### src/rtl/pc_fetch_ctrl.sv
// Program counter and fetch-request controller for a single-ported instruction memory.
// Holds each request stable until accepted and defers stall/halt/redirect to the next accept.
module pc_fetch_ctrl #(
   parameter int          AWIDTH     = 6,
   parameter int unsigned RESET_ADDR = 0
) (
   input  logic              clk,
   input  logic              rst_n,
   input  logic              run,
   input  logic              stall,
   input  logic              redirect,
   input  logic [AWIDTH-1:0] redirect_addr,
   input  logic              halt,
   input  logic              imem_ready,
   output logic              imem_req,
   output logic [AWIDTH-1:0] imem_addr,
   output logic [AWIDTH-1:0] pc,
   output logic              fetch_done,
   output logic [AWIDTH-1:0] fetch_addr,
   output logic              wrap,
   output logic              halted,
   output logic [7:0]        fetch_count
);

   typedef enum logic [1:0] {
      IDLE  = 2'd0,
      FETCH = 2'd1,
      STALL = 2'd2,
      HALT  = 2'd3
   } state_t;

   state_t            state, state_nx;
   logic [AWIDTH-1:0] pc_nx;
   logic              pend_redir, pend_redir_nx;
   logic [AWIDTH-1:0] pend_addr, pend_addr_nx;
   logic              pend_halt, pend_halt_nx;
   logic              pend_stall, pend_stall_nx;
   logic              fetch_done_nx;
   logic [AWIDTH-1:0] fetch_addr_nx;
   logic              wrap_nx;
   logic [7:0]        fetch_count_nx;

   assign imem_req  = (state == FETCH);
   assign imem_addr = pc;
   assign halted    = (state == HALT);

   always_comb begin
      // NOTE: every signal gets a default before the case, so no path leaves one unassigned and no latch is inferred.
      state_nx       = state;
      pc_nx          = pc;
      pend_redir_nx  = pend_redir;
      pend_addr_nx   = pend_addr;
      pend_halt_nx   = pend_halt;
      pend_stall_nx  = pend_stall;
      fetch_done_nx  = 1'b0;
      fetch_addr_nx  = fetch_addr;
      wrap_nx        = 1'b0;
      fetch_count_nx = fetch_count;

      unique case (state)
         IDLE: begin
            if (halt)
               state_nx = HALT;
            else if (run)
               state_nx = FETCH;
         end

         FETCH: begin
            if (imem_ready) begin
               fetch_done_nx = 1'b1;
               fetch_addr_nx = pc;
               if (fetch_count != 8'hFF)
                  fetch_count_nx = fetch_count + 8'd1;

               // A redirect arriving on the accept cycle is newer than any pending one.
               if (redirect)
                  pc_nx = redirect_addr;
               else if (pend_redir)
                  pc_nx = pend_addr;
               else begin
                  pc_nx   = pc + 1'b1;
                  wrap_nx = (pc == '1);
               end

               pend_redir_nx = 1'b0;
               pend_halt_nx  = 1'b0;
               pend_stall_nx = 1'b0;

               if (halt || pend_halt)
                  state_nx = HALT;
               else if (stall || pend_stall)
                  state_nx = STALL;
            end else begin
               if (redirect) begin
                  pend_redir_nx = 1'b1;
                  pend_addr_nx  = redirect_addr;
               end
               if (halt)
                  pend_halt_nx = 1'b1;
               if (stall)
                  pend_stall_nx = 1'b1;
            end
         end

         STALL: begin
            if (halt)
               state_nx = HALT;
            else begin
               if (redirect)
                  pc_nx = redirect_addr;
               if (!stall)
                  state_nx = FETCH;
            end
         end

         HALT: ;

         default: state_nx = IDLE;
      endcase
   end

   always_ff @(posedge clk) begin
      // NOTE: state registers use non-blocking assignments so every flop samples pre-edge values.
      if (!rst_n) begin
         state       <= IDLE;
         pc          <= AWIDTH'(RESET_ADDR);
         pend_redir  <= 1'b0;
         pend_addr   <= '0;
         pend_halt   <= 1'b0;
         pend_stall  <= 1'b0;
         fetch_done  <= 1'b0;
         fetch_addr  <= '0;
         wrap        <= 1'b0;
         fetch_count <= 8'd0;
      end else begin
         state       <= state_nx;
         pc          <= pc_nx;
         pend_redir  <= pend_redir_nx;
         pend_addr   <= pend_addr_nx;
         pend_halt   <= pend_halt_nx;
         pend_stall  <= pend_stall_nx;
         fetch_done  <= fetch_done_nx;
         fetch_addr  <= fetch_addr_nx;
         wrap        <= wrap_nx;
         fetch_count <= fetch_count_nx;
      end
   end

endmodule

### config.mk
export PLATFORM = asap7
export DESIGN_NAME = pc_fetch_ctrl
export DESIGN_NICKNAME = d
export VERILOG_FILES = /design/src/rtl/pc_fetch_ctrl.sv
export SDC_FILE = /design/constraint.sdc
export NUM_CORES = 1
export LEC_CHECK = 0
export BUFFER_PORTS_ARGS = -buffer_cell BUFx4_ASAP7_75t_R
export CAP_MARGIN = 20
export CORE_MARGIN = 1.2
export CORE_UTILIZATION = 50
export CORNER = WC
export CTS_CLUSTER_DIAMETER = 50
export CTS_CLUSTER_SIZE = 20
export DETAILED_ROUTE_END_ITERATION = 10
export GPL_TIMING_DRIVEN = 1
export HOLD_SLACK_MARGIN = 5.0
export MAX_ROUTING_LAYER = M5
export PLACE_DENSITY = 0.78
export RECOVER_POWER = 50
export SYNTH_ARGS = -nofsm -noshare
export SYNTH_HDL_FRONTEND = slang
export SYNTH_SLANG_ARGS = --single-unit
### constraint.sdc
# times in ps, capacitances in fF
create_clock -name clk -period 370 [get_ports clk]
set_input_delay 37 -clock clk [delete_from_list [all_inputs] [get_ports clk]]
set_output_delay 37 -clock clk [all_outputs]
set_load 3 [all_outputs]
==> out/qor.yml, run 1 <==
core_area_um2: 51.2
hold_end: "pend_addr[5]"
reg2reg_slack_ps: 8
fill_cells: 284
cp-end-kind: "register"
crit_type: "reg -> reg"
first_pass_iters: 2
hold_violations: 0
syn_nets: 232
cts_root_buf: "BUFx2"
cts_hold_buf: 0
synth_top_cells_by_count: "DFFHQNx1, INVx1, BUFx2"
route.detailed.drc: 0
rsz0062_at_grt: "false"
r2r-start: "fetch_count[3]"
die-area_um2: 94.8
grt_max_degree: 32
multi_input_area_um2: 12.8
power_leakage_nw: 463
critPathBufInv: 0
clkSinkCount: 33
wl_m2_um: 209
synth.distinct_cells: 33
min_period_ps: 362
final_nets: 267
fmax_mhz: 2760
synth_seq_cells: 33
port_buffers: 42
wl_m3_um: 207
clock_path_buffers: 2
synth_seq_area_share_pct: 35.8
status: "completed"
ir_worst_vdd_uv: 1800
route.m4.wl_um: 36
grt.total_usage_pct: 8.07
r2r-end: "fetch_count[2]"
dr_total_vias: 1859
cp_slowest_cell: "DFFHQNx1"
setup_viol_count_final: 0
synth_top_cell_by_area: "DFFHQNx1"
r2r_cells: 5
synth_top_area_share_pct: 35.8
crit_arrival_ps: 416
synth_area_um2: 26.9
slew_viol_final: 0
grt_pass1_wl_um: 772
dp_hpwl_um: 370
antenna_left: 0
max_cap_viol_count: 0
antenna_cells: 0
max_stage_delay_ps: 97
htree_levels: 2
place.gp.congestion: 0.572
synth.avg_cell_area_um2: 0.123
chipWidth_um: 9.74
path_max_fanout: 4
dp_cells: 298
synth_ff_type: "DFFHQNx1"
register_area_um2: 9.62
post_drt_wl_per_cell_um: 1.53
row_count: 26
min_from: "redirect_addr[5]"
path_cells: "OR4x1 -> OA211x2 -> NAND3x2 -> XNOR2x1 -> AND2x4"
final.setup_skew_ps: 9.13
totalNegativeSetupSlack_ps: 0
hold_path_class: "in -> reg"
drt_iter0_drc: 34
numCtsBuffers: 5
synth_cells: 219
cp-start-kind: "register"
area_delta_synth_final_pct: 17.7
synth_async_sr_flop_share_pct: 0
yosysWarnings: 1
yosysMostFrequentCell: "DFFHQNx1"
max-slew-margin-rel_pct: 51.6
clkTransAtPathRegs_ps: 51
crit_family: "simple AND/OR/NAND/NOR gates"
clk_latency_ps: 77
overflow: 0
min_path_cells: 2
totalWireLength_um: 471
p_per_area_nw_per_um2: 7470
grt_pass1_vias: 1721
period_share_pct: 97.8
dieHeight_um: 9.74
final_cells: 307
cts_tree: "done"
worstPathRequired_ps: 425
start_util_pct: 52.6
drive_gt1_share_pct: 45.1
synth_area_leaders: "DFFHQNx1, OA211x2, BUFx2"
tightestPinTransition_ps: 155
ios: 43
via_per_inst: 6.06
-- cell usage in the layout (no fill, tap or decap) --
master     n
NAND2x1    9
NOR3x1     1
OA21x2    10
NAND3x2    1
XOR2x2     1
OR5x2      1
NAND2x2    1
AND3x2     1
OA211x2   19
DFFHQNx1  33
BUFx10     1
BUFx3      1
AND4x1     3
XNOR2x2    2
INVx1     32
OR3x1     12
AND2x2     6
BUFx4f     2
AND3x1    12
OR5x1      1
AND4x2     1
AND2x4     3
OR2x2      2
OR4x1      6
BUFx4     42
NOR2x1     9
AO21x1    15
XNOR2x1    2
BUFx2     20
OAI21x1    3
INVx5      1
AOI21x1    2
-- routing by layer --
metal	vias to the layer above	track usage, %	share of wire, %
M1	779	-	-
M2	967	14.8	44
M3	91	10.7	44
M4	22	2.64	7.6
M5	0	2.39	3.8
M6	0	-	0
M7	-	-	0
-- repair_timing --
action	4_1_cts	5_1_grt
setup buffers	0	1
hold endpoints to repair	0	0
gates resized for setup	0	1
setup endpoints to repair	0	2
-- worst max path at each step --
stage	from	slack (ps)	to	depth (start not counted)
final	fetch_count[3]	8	fetch_count[2]	5
after CTS	state[0]	3	state[1]	5
after floorplan	state[1]	0.05	fetch_count[2]	6
after global routing	state[1]	0.9	imem_addr[3]	5
after detailed placement	state[0]	12	state[1]	5
after global placement	state[0]	16	state[1]	5
-- stage by stage --
| stage | utilization [%] | hold slack (ps) | power (W) | setup WS (ps) | instance area (µm²) |
|---|---|---|---|---|---|
| floorplan | - | 43.3 | 0.000173 | 0.0507 | 26.9 |
| global placement | 60.2 | 84.2 | 0.000185 | 16.2 | 30.8 |
| detailed placement | 60.2 | 84.8 | 0.000185 | 12.4 | 30.8 |
| CTS | 61.7 | 13.4 | 0.000237 | 2.81 | 31.6 |
| global route | 61.9 | 7.15 | 0.000245 | 0.886 | 31.7 |
| finish | 61.9 | 16.5 | 0.000236 | 8.29 | 31.7 |
-- sequential cells by signal, summed over array words and instances, names as in the netlist --
signal / flops
wrap: 1
pend_redir: 1
imem_addr: 6
pend_addr: 6
state: 2
pend_halt: 1
fetch_addr: 6
fetch_count: 8
pend_stall: 1
fetch_done: 1
-- cell type report --
| type | instances | share of cell area [%] |
|---|---|---|
| multi-input combinational | 123 | 40.3 |
| timing repair buffer | 58 | 17.3 |
| tap | 52 | 4.79 |
| clock buffer | 8 | 2.53 |
| sequential | 33 | 30.4 |
| inverter | 33 | 4.74 |
-- report_power, final --
group / internal, W / leakage, nW / total [W] / switching (W)
clock: 0.0000272 / 12.7 / 0.0000549 / 0.0000277
combinational: 0.0000422 / 363 / 0.0000806 / 0.0000380
sequential: 0.0000950 / 86.5 / 0.000101 / 0.00000587
-- cells by family after synthesis --
| group | after synthesis | synth area share, % |
|---|---|---|
| AOI/OAI and AO/OA | 49 | 19.1 |
| xor gates and xnor gates | 5 | 3.09 |
| buffers and inverters | 63 | 16.8 |
| DFF | 33 | 35.8 |
| and+or+nand+nor | 69 | 25.2 |
No activity file was read; power rests on OpenSTA's default activity.
==> inputs of run 2 (changes only) <==
- clock period: 370 -> 321 ps (I/O delays scaled with it)
==> run 2 against run 1 <==
Effect of this change: the flow now finishes with violations (setup timing); final cell count is 12% higher; utilization is 9.1 points higher; combinational power is 58% higher; via count is 15% higher; worst hold slack better by 0.46 ps; design area is 15% higher; first-iteration DRC count is 15% lower; non-clock buffer count is 37 higher; clock-buffer cell count stayed put; clock power is 23% higher.
==> out/qor.yml, run 2 (synthesis results as in run 1) <==
grt_pass1_wl_um: 872  # +13%
power_leakage_nw: 569  # +23%
dr_total_vias: 2130  # +15%
status: "finished, violations left"
cts_root_buf: "BUFx2"
critPathCapture: "imem_req"
violations: "setup timing"
via_per_inst: 6.19  # +2.3%
drt_iter0_drc: 29  # -15%
reg2reg_slack_ps: -33  # -41 ps
post_drt_wl_per_cell_um: 1.58  # +3.1%
ios: 43  # unchanged
max_cap_viol_count: 0  # unchanged
crit_type: "reg -> out"
numCtsBuffers: 5  # unchanged
wl_m3_um: 255  # +23%
place.gp.congestion: 0.619  # +8.3%
area_delta_synth_final_pct: 34.9
clkTransAtPathRegs_ps: 51  # about the same
cts_tree: "done"
clkSinkCount: 33  # unchanged
dp_slack_ps: -20.9  # -33.3 ps
chipWidth_um: 9.74  # unchanged
mostFrequentLayoutCells: "BUFx2, BUFx4, DFFHQNx1"
clock_path_buffers: 2  # unchanged
utilization_pct: 70.9  # +9.1 points
wl_m2_um: 212  # +1.4%
p_per_area_nw_per_um2: 8520  # +14%
cp-end-kind: "output port"
post_dp_cell_area_um2: 32.4  # +5.1%
core_area_um2: 51.2  # unchanged
grt_pass1_vias: 2038  # +18%
route.m4.wl_um: 44  # +22%
worstPathRequired_ps: 289  # -136 ps
dieHeight_um: 9.74  # unchanged
min_from: "stall"
dp_cells: 314  # +5.4%
largest_reg_flops: 8  # unchanged
final.setup_skew_ps: 8.66  # -0.469 ps
totalWireLength_um: 544  # +15%
fmax_mhz: 2830
grt.total_usage_pct: 9.08  # +1.0 points
hold_violations: 0  # unchanged
final_common_cell: "BUFx2"
die-area_um2: 94.8  # unchanged
crit_start: "state[0]"
setup_viol_count_final: 28  # +28
rsz0062_at_grt: "true"
ir_worst_vdd_uv: 2100  # +16%
htree_levels: 2  # unchanged
route.detailed.drc: 0  # unchanged
antenna_left: 0  # unchanged
path_max_fanout: 3  # -1
fin_ws_ps: -32.9  # -41.2 ps
row_count: 26  # unchanged
cp-start-kind: "register"
port_buffers: 42  # unchanged
start_util_pct: 52.6  # unchanged
max-slew-margin-rel_pct: 71.6  # +20 points
dp_hpwl_um: 400  # +7.9%
r2r-start: "state[0]"
slew_viol_final: 0  # unchanged
r2r-end: "imem_addr[0]"
period_share_pct: 110
totalNegativeSetupSlack_ps: -380  # -380 ps
crit_arrival_ps: 322  # -95 ps
final_nets: 304  # +14%
min_period_ps: 354
tightestPinTransition_ps: 91.0  # -63.9 ps
top_register: "fetch_count"
antenna_cells: 0  # unchanged
drive_gt1_share_pct: 55.8  # +11 points
hold_path_class: "in -> reg"
r2r_cells: 6  # +1
clk_latency_ps: 78  # about the same
grt_max_degree: 32  # unchanged
final_cells: 344  # +12%
overflow: 0  # unchanged
final_area_um2: 36.3  # +15%
first_pass_iters: 4  # +2
run 2: timing repair:
| action | in CTS | in global routing |
|---|---|---|
| gates resized for setup | 28 | 17 |
| hold buffers | 0 | 6 |
| setup endpoints to repair | 31 | 46 |
| endpoints found under the hold margin | 0 | 6 |
| pin swaps | 16 | 14 |
| setup buffers | 10 | 6 |
| gates cloned | 0 | 0 |
run 2: stage by stage:
stage                     power, W  hold WS [ps]
final                     0.000309          17.0
after global routing      0.000319          9.31
after CTS                 0.000302          7.01
after detailed placement  0.000222           101
after global placement    0.000221           101
after floorplan           0.000202          38.4
run 2: worst min-delay path by stage:
stage                              end  slack (ps)  cells after the start
after CTS                 pend_addr[4]           7                      2
after floorplan             fetch_done          38                      1
after detailed placement  pend_addr[3]         101                      2
after global placement    pend_addr[2]         101                      2
final                       pend_stall          17                      3
after global routing         pend_halt           9                      3
run 2: report_power, final:
group | total, W | switching [W] | internal (W)
Clock | 0.0000675 | 0.0000324 | 0.0000351
Sequential | 0.000115 | 0.00000543 | 0.000109
Combinational | 0.000127 | 0.0000543 | 0.0000720
Total | 0.000309 | 0.0000921 | 0.000217
run 2: cell type report:
cell class              instances  area (µm²)
fillers                       254        14.9
multi-input cells             123        13.1
well taps                      52        1.52
inverters                      33        1.66
clock buffers                   8       0.846
repair buffers                 95        9.59
flip-flops and latches         33        9.62
run 2: critical path, stage by stage, from the launching register on:
cell	delay, ps
DFFHQNx1	89
BUFx6f	36
INVx8	12
BUFx6f	25
AND2x4	29
BUFx6f	25
BUFx6f	26
run 2: metal layers:
metal / global-route usage, % / vias up / part of all wire (%)
M1: - / 855 / -
M2: 14.8 / 1131 / 39
M3: 13.5 / 118 / 47
M4: 2.43 / 26 / 8.1
M5: 3.26 / 0 / 5.7
M6: - / 0 / 0
M7: - / - / 0
==> inputs of run 3 (changes only) <==
- RECOVER_POWER: 50 -> 25
- clock period: 321 -> 325 ps (I/O delays scaled with it)
==> run 3 against run 2 <==
Effect of this change: the flow still finishes with violations (setup timing); design area fell by 3.5%; sequential power about the same; clock power is 28% lower; global-route usage about the same; critical path depth stayed put; non-clock buffer count is 7 lower; first-iteration DRC count is 34% lower; total power is 9.3% lower; via count fell by 0.33%; worst hold slack worse by 4.3 ps; utilization is 2.5 points lower; sequential cell count did not move; critical endpoint is now pend_addr[3]; largest power group unchanged.
==> out/qor.yml, run 3 (synthesis results as in run 1) <==
via_per_inst: 6.32  # +2.0%
use_m4_pct: 1.80  # -0.63 points
cp-start-kind: "register"
path_max_fanout: 6  # +3
r2r_cells: 6  # unchanged
mostFrequentLayoutCells: "BUFx4, BUFx2, DFFHQNx1"
drive_gt1_share_pct: 55.3  # -0.54 points
core_area_um2: 51.2  # unchanged
reg2reg_slack_ps: -30  # +2 ps
top_register: "fetch_count"
crit_arrival_ps: 409  # +87 ps
crit_start: "state[0]"
cts_root_buf: "BUFx2"
final_area_um2: 35.0  # -3.5%
rsz0062_at_grt: "true"
cts_hold_buf: 0  # unchanged
drt_iter0_drc: 19  # -34%
cp-end-kind: "register"
max_cap_viol_count: 0  # unchanged
row_count: 26  # unchanged
min_period_ps: 355
port_buffers: 42  # unchanged
max-slew-margin-rel_pct: 72.2  # +0.63 points
dr_total_vias: 2123  # -0.33%
hold_slack_ps: 12.7  # -4.27 ps
grt_most_used_layer: "M2"
clkSinkCount: 33  # unchanged
r2r-start: "state[0]"
period_share_pct: 109
ir_worst_vdd_uv: 2170  # +3.7%
worstPathRequired_ps: 379  # +90 ps
setup_viol_count_final: 25  # -11%
dp_slack_ps: -19.6  # +1.32 ps
path_cells: "BUFx6f -> BUFx12f -> OR4x1 -> BUFx6f -> NAND2x1 -> OA211x2"
antenna_cells: 0  # unchanged
grt_pass1_vias: 1957  # -4.0%
grt_pass1_wl_um: 880  # +0.92%
critical_path.most_common_cell: "BUFx6f"
route.detailed.drc: 0  # unchanged
power_leakage_nw: 544  # -4.4%
start_util_pct: 52.6  # unchanged
dieHeight_um: 9.74  # unchanged
hold_path_class: "in -> reg"
crit_type: "reg -> reg"
numCtsBuffers: 5  # unchanged
cp_slowest_cell: "DFFHQNx1"
htree_levels: 2  # unchanged
utilization_pct: 68.5  # -2.5 points
hold_violations: 0  # unchanged
ios: 43  # unchanged
area_delta_synth_final_pct: 30.2
clkTransAtPathRegs_ps: 47  # -4 ps
final_nets: 297  # -2.3%
first_pass_iters: 3  # -1
tightestPinTransition_ps: 89.0  # -2.01 ps
overflow: 0  # unchanged
m2_usage_pct: 16.1  # +1.3 points
antenna_left: 0  # unchanged
final.setup_skew_ps: 6.81  # -1.85 ps
grt_max_degree: 32  # unchanged
grt_use_m3_pct: 13.3  # -0.22 points
totalWireLength_um: 567  # +4.2%
dp_hpwl_um: 398  # -0.53%
fin_ws_ps: -30.1  # +2.85 ps
grt.total_usage_pct: 9.12  # +0.038 points
slew_viol_final: 0  # unchanged
final_common_cell: "BUFx4"
cts_tree: "done"
die-area_um2: 94.8  # unchanged
post_drt_wl_per_cell_um: 1.69  # +6.7%
status: "finished, violations left"
totalNegativeSetupSlack_ps: -431  # -51.1 ps
min_path_cells: 2  # -1
fmax_mhz: 2820
violations: "setup timing"
clk_latency_ps: 75  # -3 ps
largest_reg_flops: 8  # unchanged
post_dp_cell_area_um2: 32.2  # -0.45%
chipWidth_um: 9.74  # unchanged
place.gp.congestion: 0.612  # -1.2%
fill_cells: 269  # +5.9%
p_per_area_nw_per_um2: 8010  # -6.0%
min_from: "redirect_addr[2]"
max_stage_delay_ps: 89  # about the same
clock_path_buffers: 2  # unchanged
==> run 3: changes by cell type in the layout (fill, tap and decap cells not counted), moves of 3 or more <==
cell    previous run  this run
BUFx2             40        34
BUFx4             36        39
BUFx3              7        11
BUFx4f             5         2
==> run 3: final cells by class <==
class | count | area [µm²] | share of cell area (%)
multi-input combinational | 123 | 13.1 | 37.5
sequential | 33 | 9.62 | 27.5
tap | 52 | 1.52 | 4.33
timing repair buffer | 88 | 8.53 | 24.3
inverter | 33 | 1.69 | 4.83
clock buffer | 7 | 0.554 | 1.58
==> run 3: where the power goes <==
| group | leakage (nW) | internal, W | switching, W | total (W) |
|---|---|---|---|---|
| clock network | 7.54 | 0.0000190 | 0.0000295 | 0.0000485 |
| logic | 450 | 0.0000653 | 0.0000527 | 0.000119 |
| registers | 86.5 | 0.000108 | 0.00000535 | 0.000114 |
| total | 544 | 0.000193 | 0.0000876 | 0.000281 |
==> run 3: critical path, delay by kind of cell (launching register included) <==
kind                   cells  cell delay, ps
AO/OA/AOI/OAI              1              41
buffers and inverters      3             109
flip-flops                 1              89
AND/OR/NAND/NOR            2              91
==> run 3: final timing paths <==
path / endpoint
setup reg to reg: pend_addr[3]
hold / removal: pend_addr[2]
hold reg to reg: fetch_count[7]
setup / recovery: pend_addr[3]
==> run 3: what timing repair did <==
item                       CTS  global route
cloned                       0             2
resized for setup           14            19
setup endpoints to repair   17            36
setup buffers               10             4
pin swaps                   20            12
==> run 3: per-layer routing <==
layer	wire (µm)	vias to the layer above
M4	44	26
M2	235	1127
M3	265	131
M6	0	0
M7	0	-
M5	22	0
M1	-	839
==> run 3: through the flow <==
stage	total power [W]	cells
5_1_grt	0.000289	336
6_report	0.000281	336
3_5_place_dp	0.000218	313
4_1_cts	0.000273	330
2_1_floorplan	0.000199	219
3_3_place_gp	0.000217	313
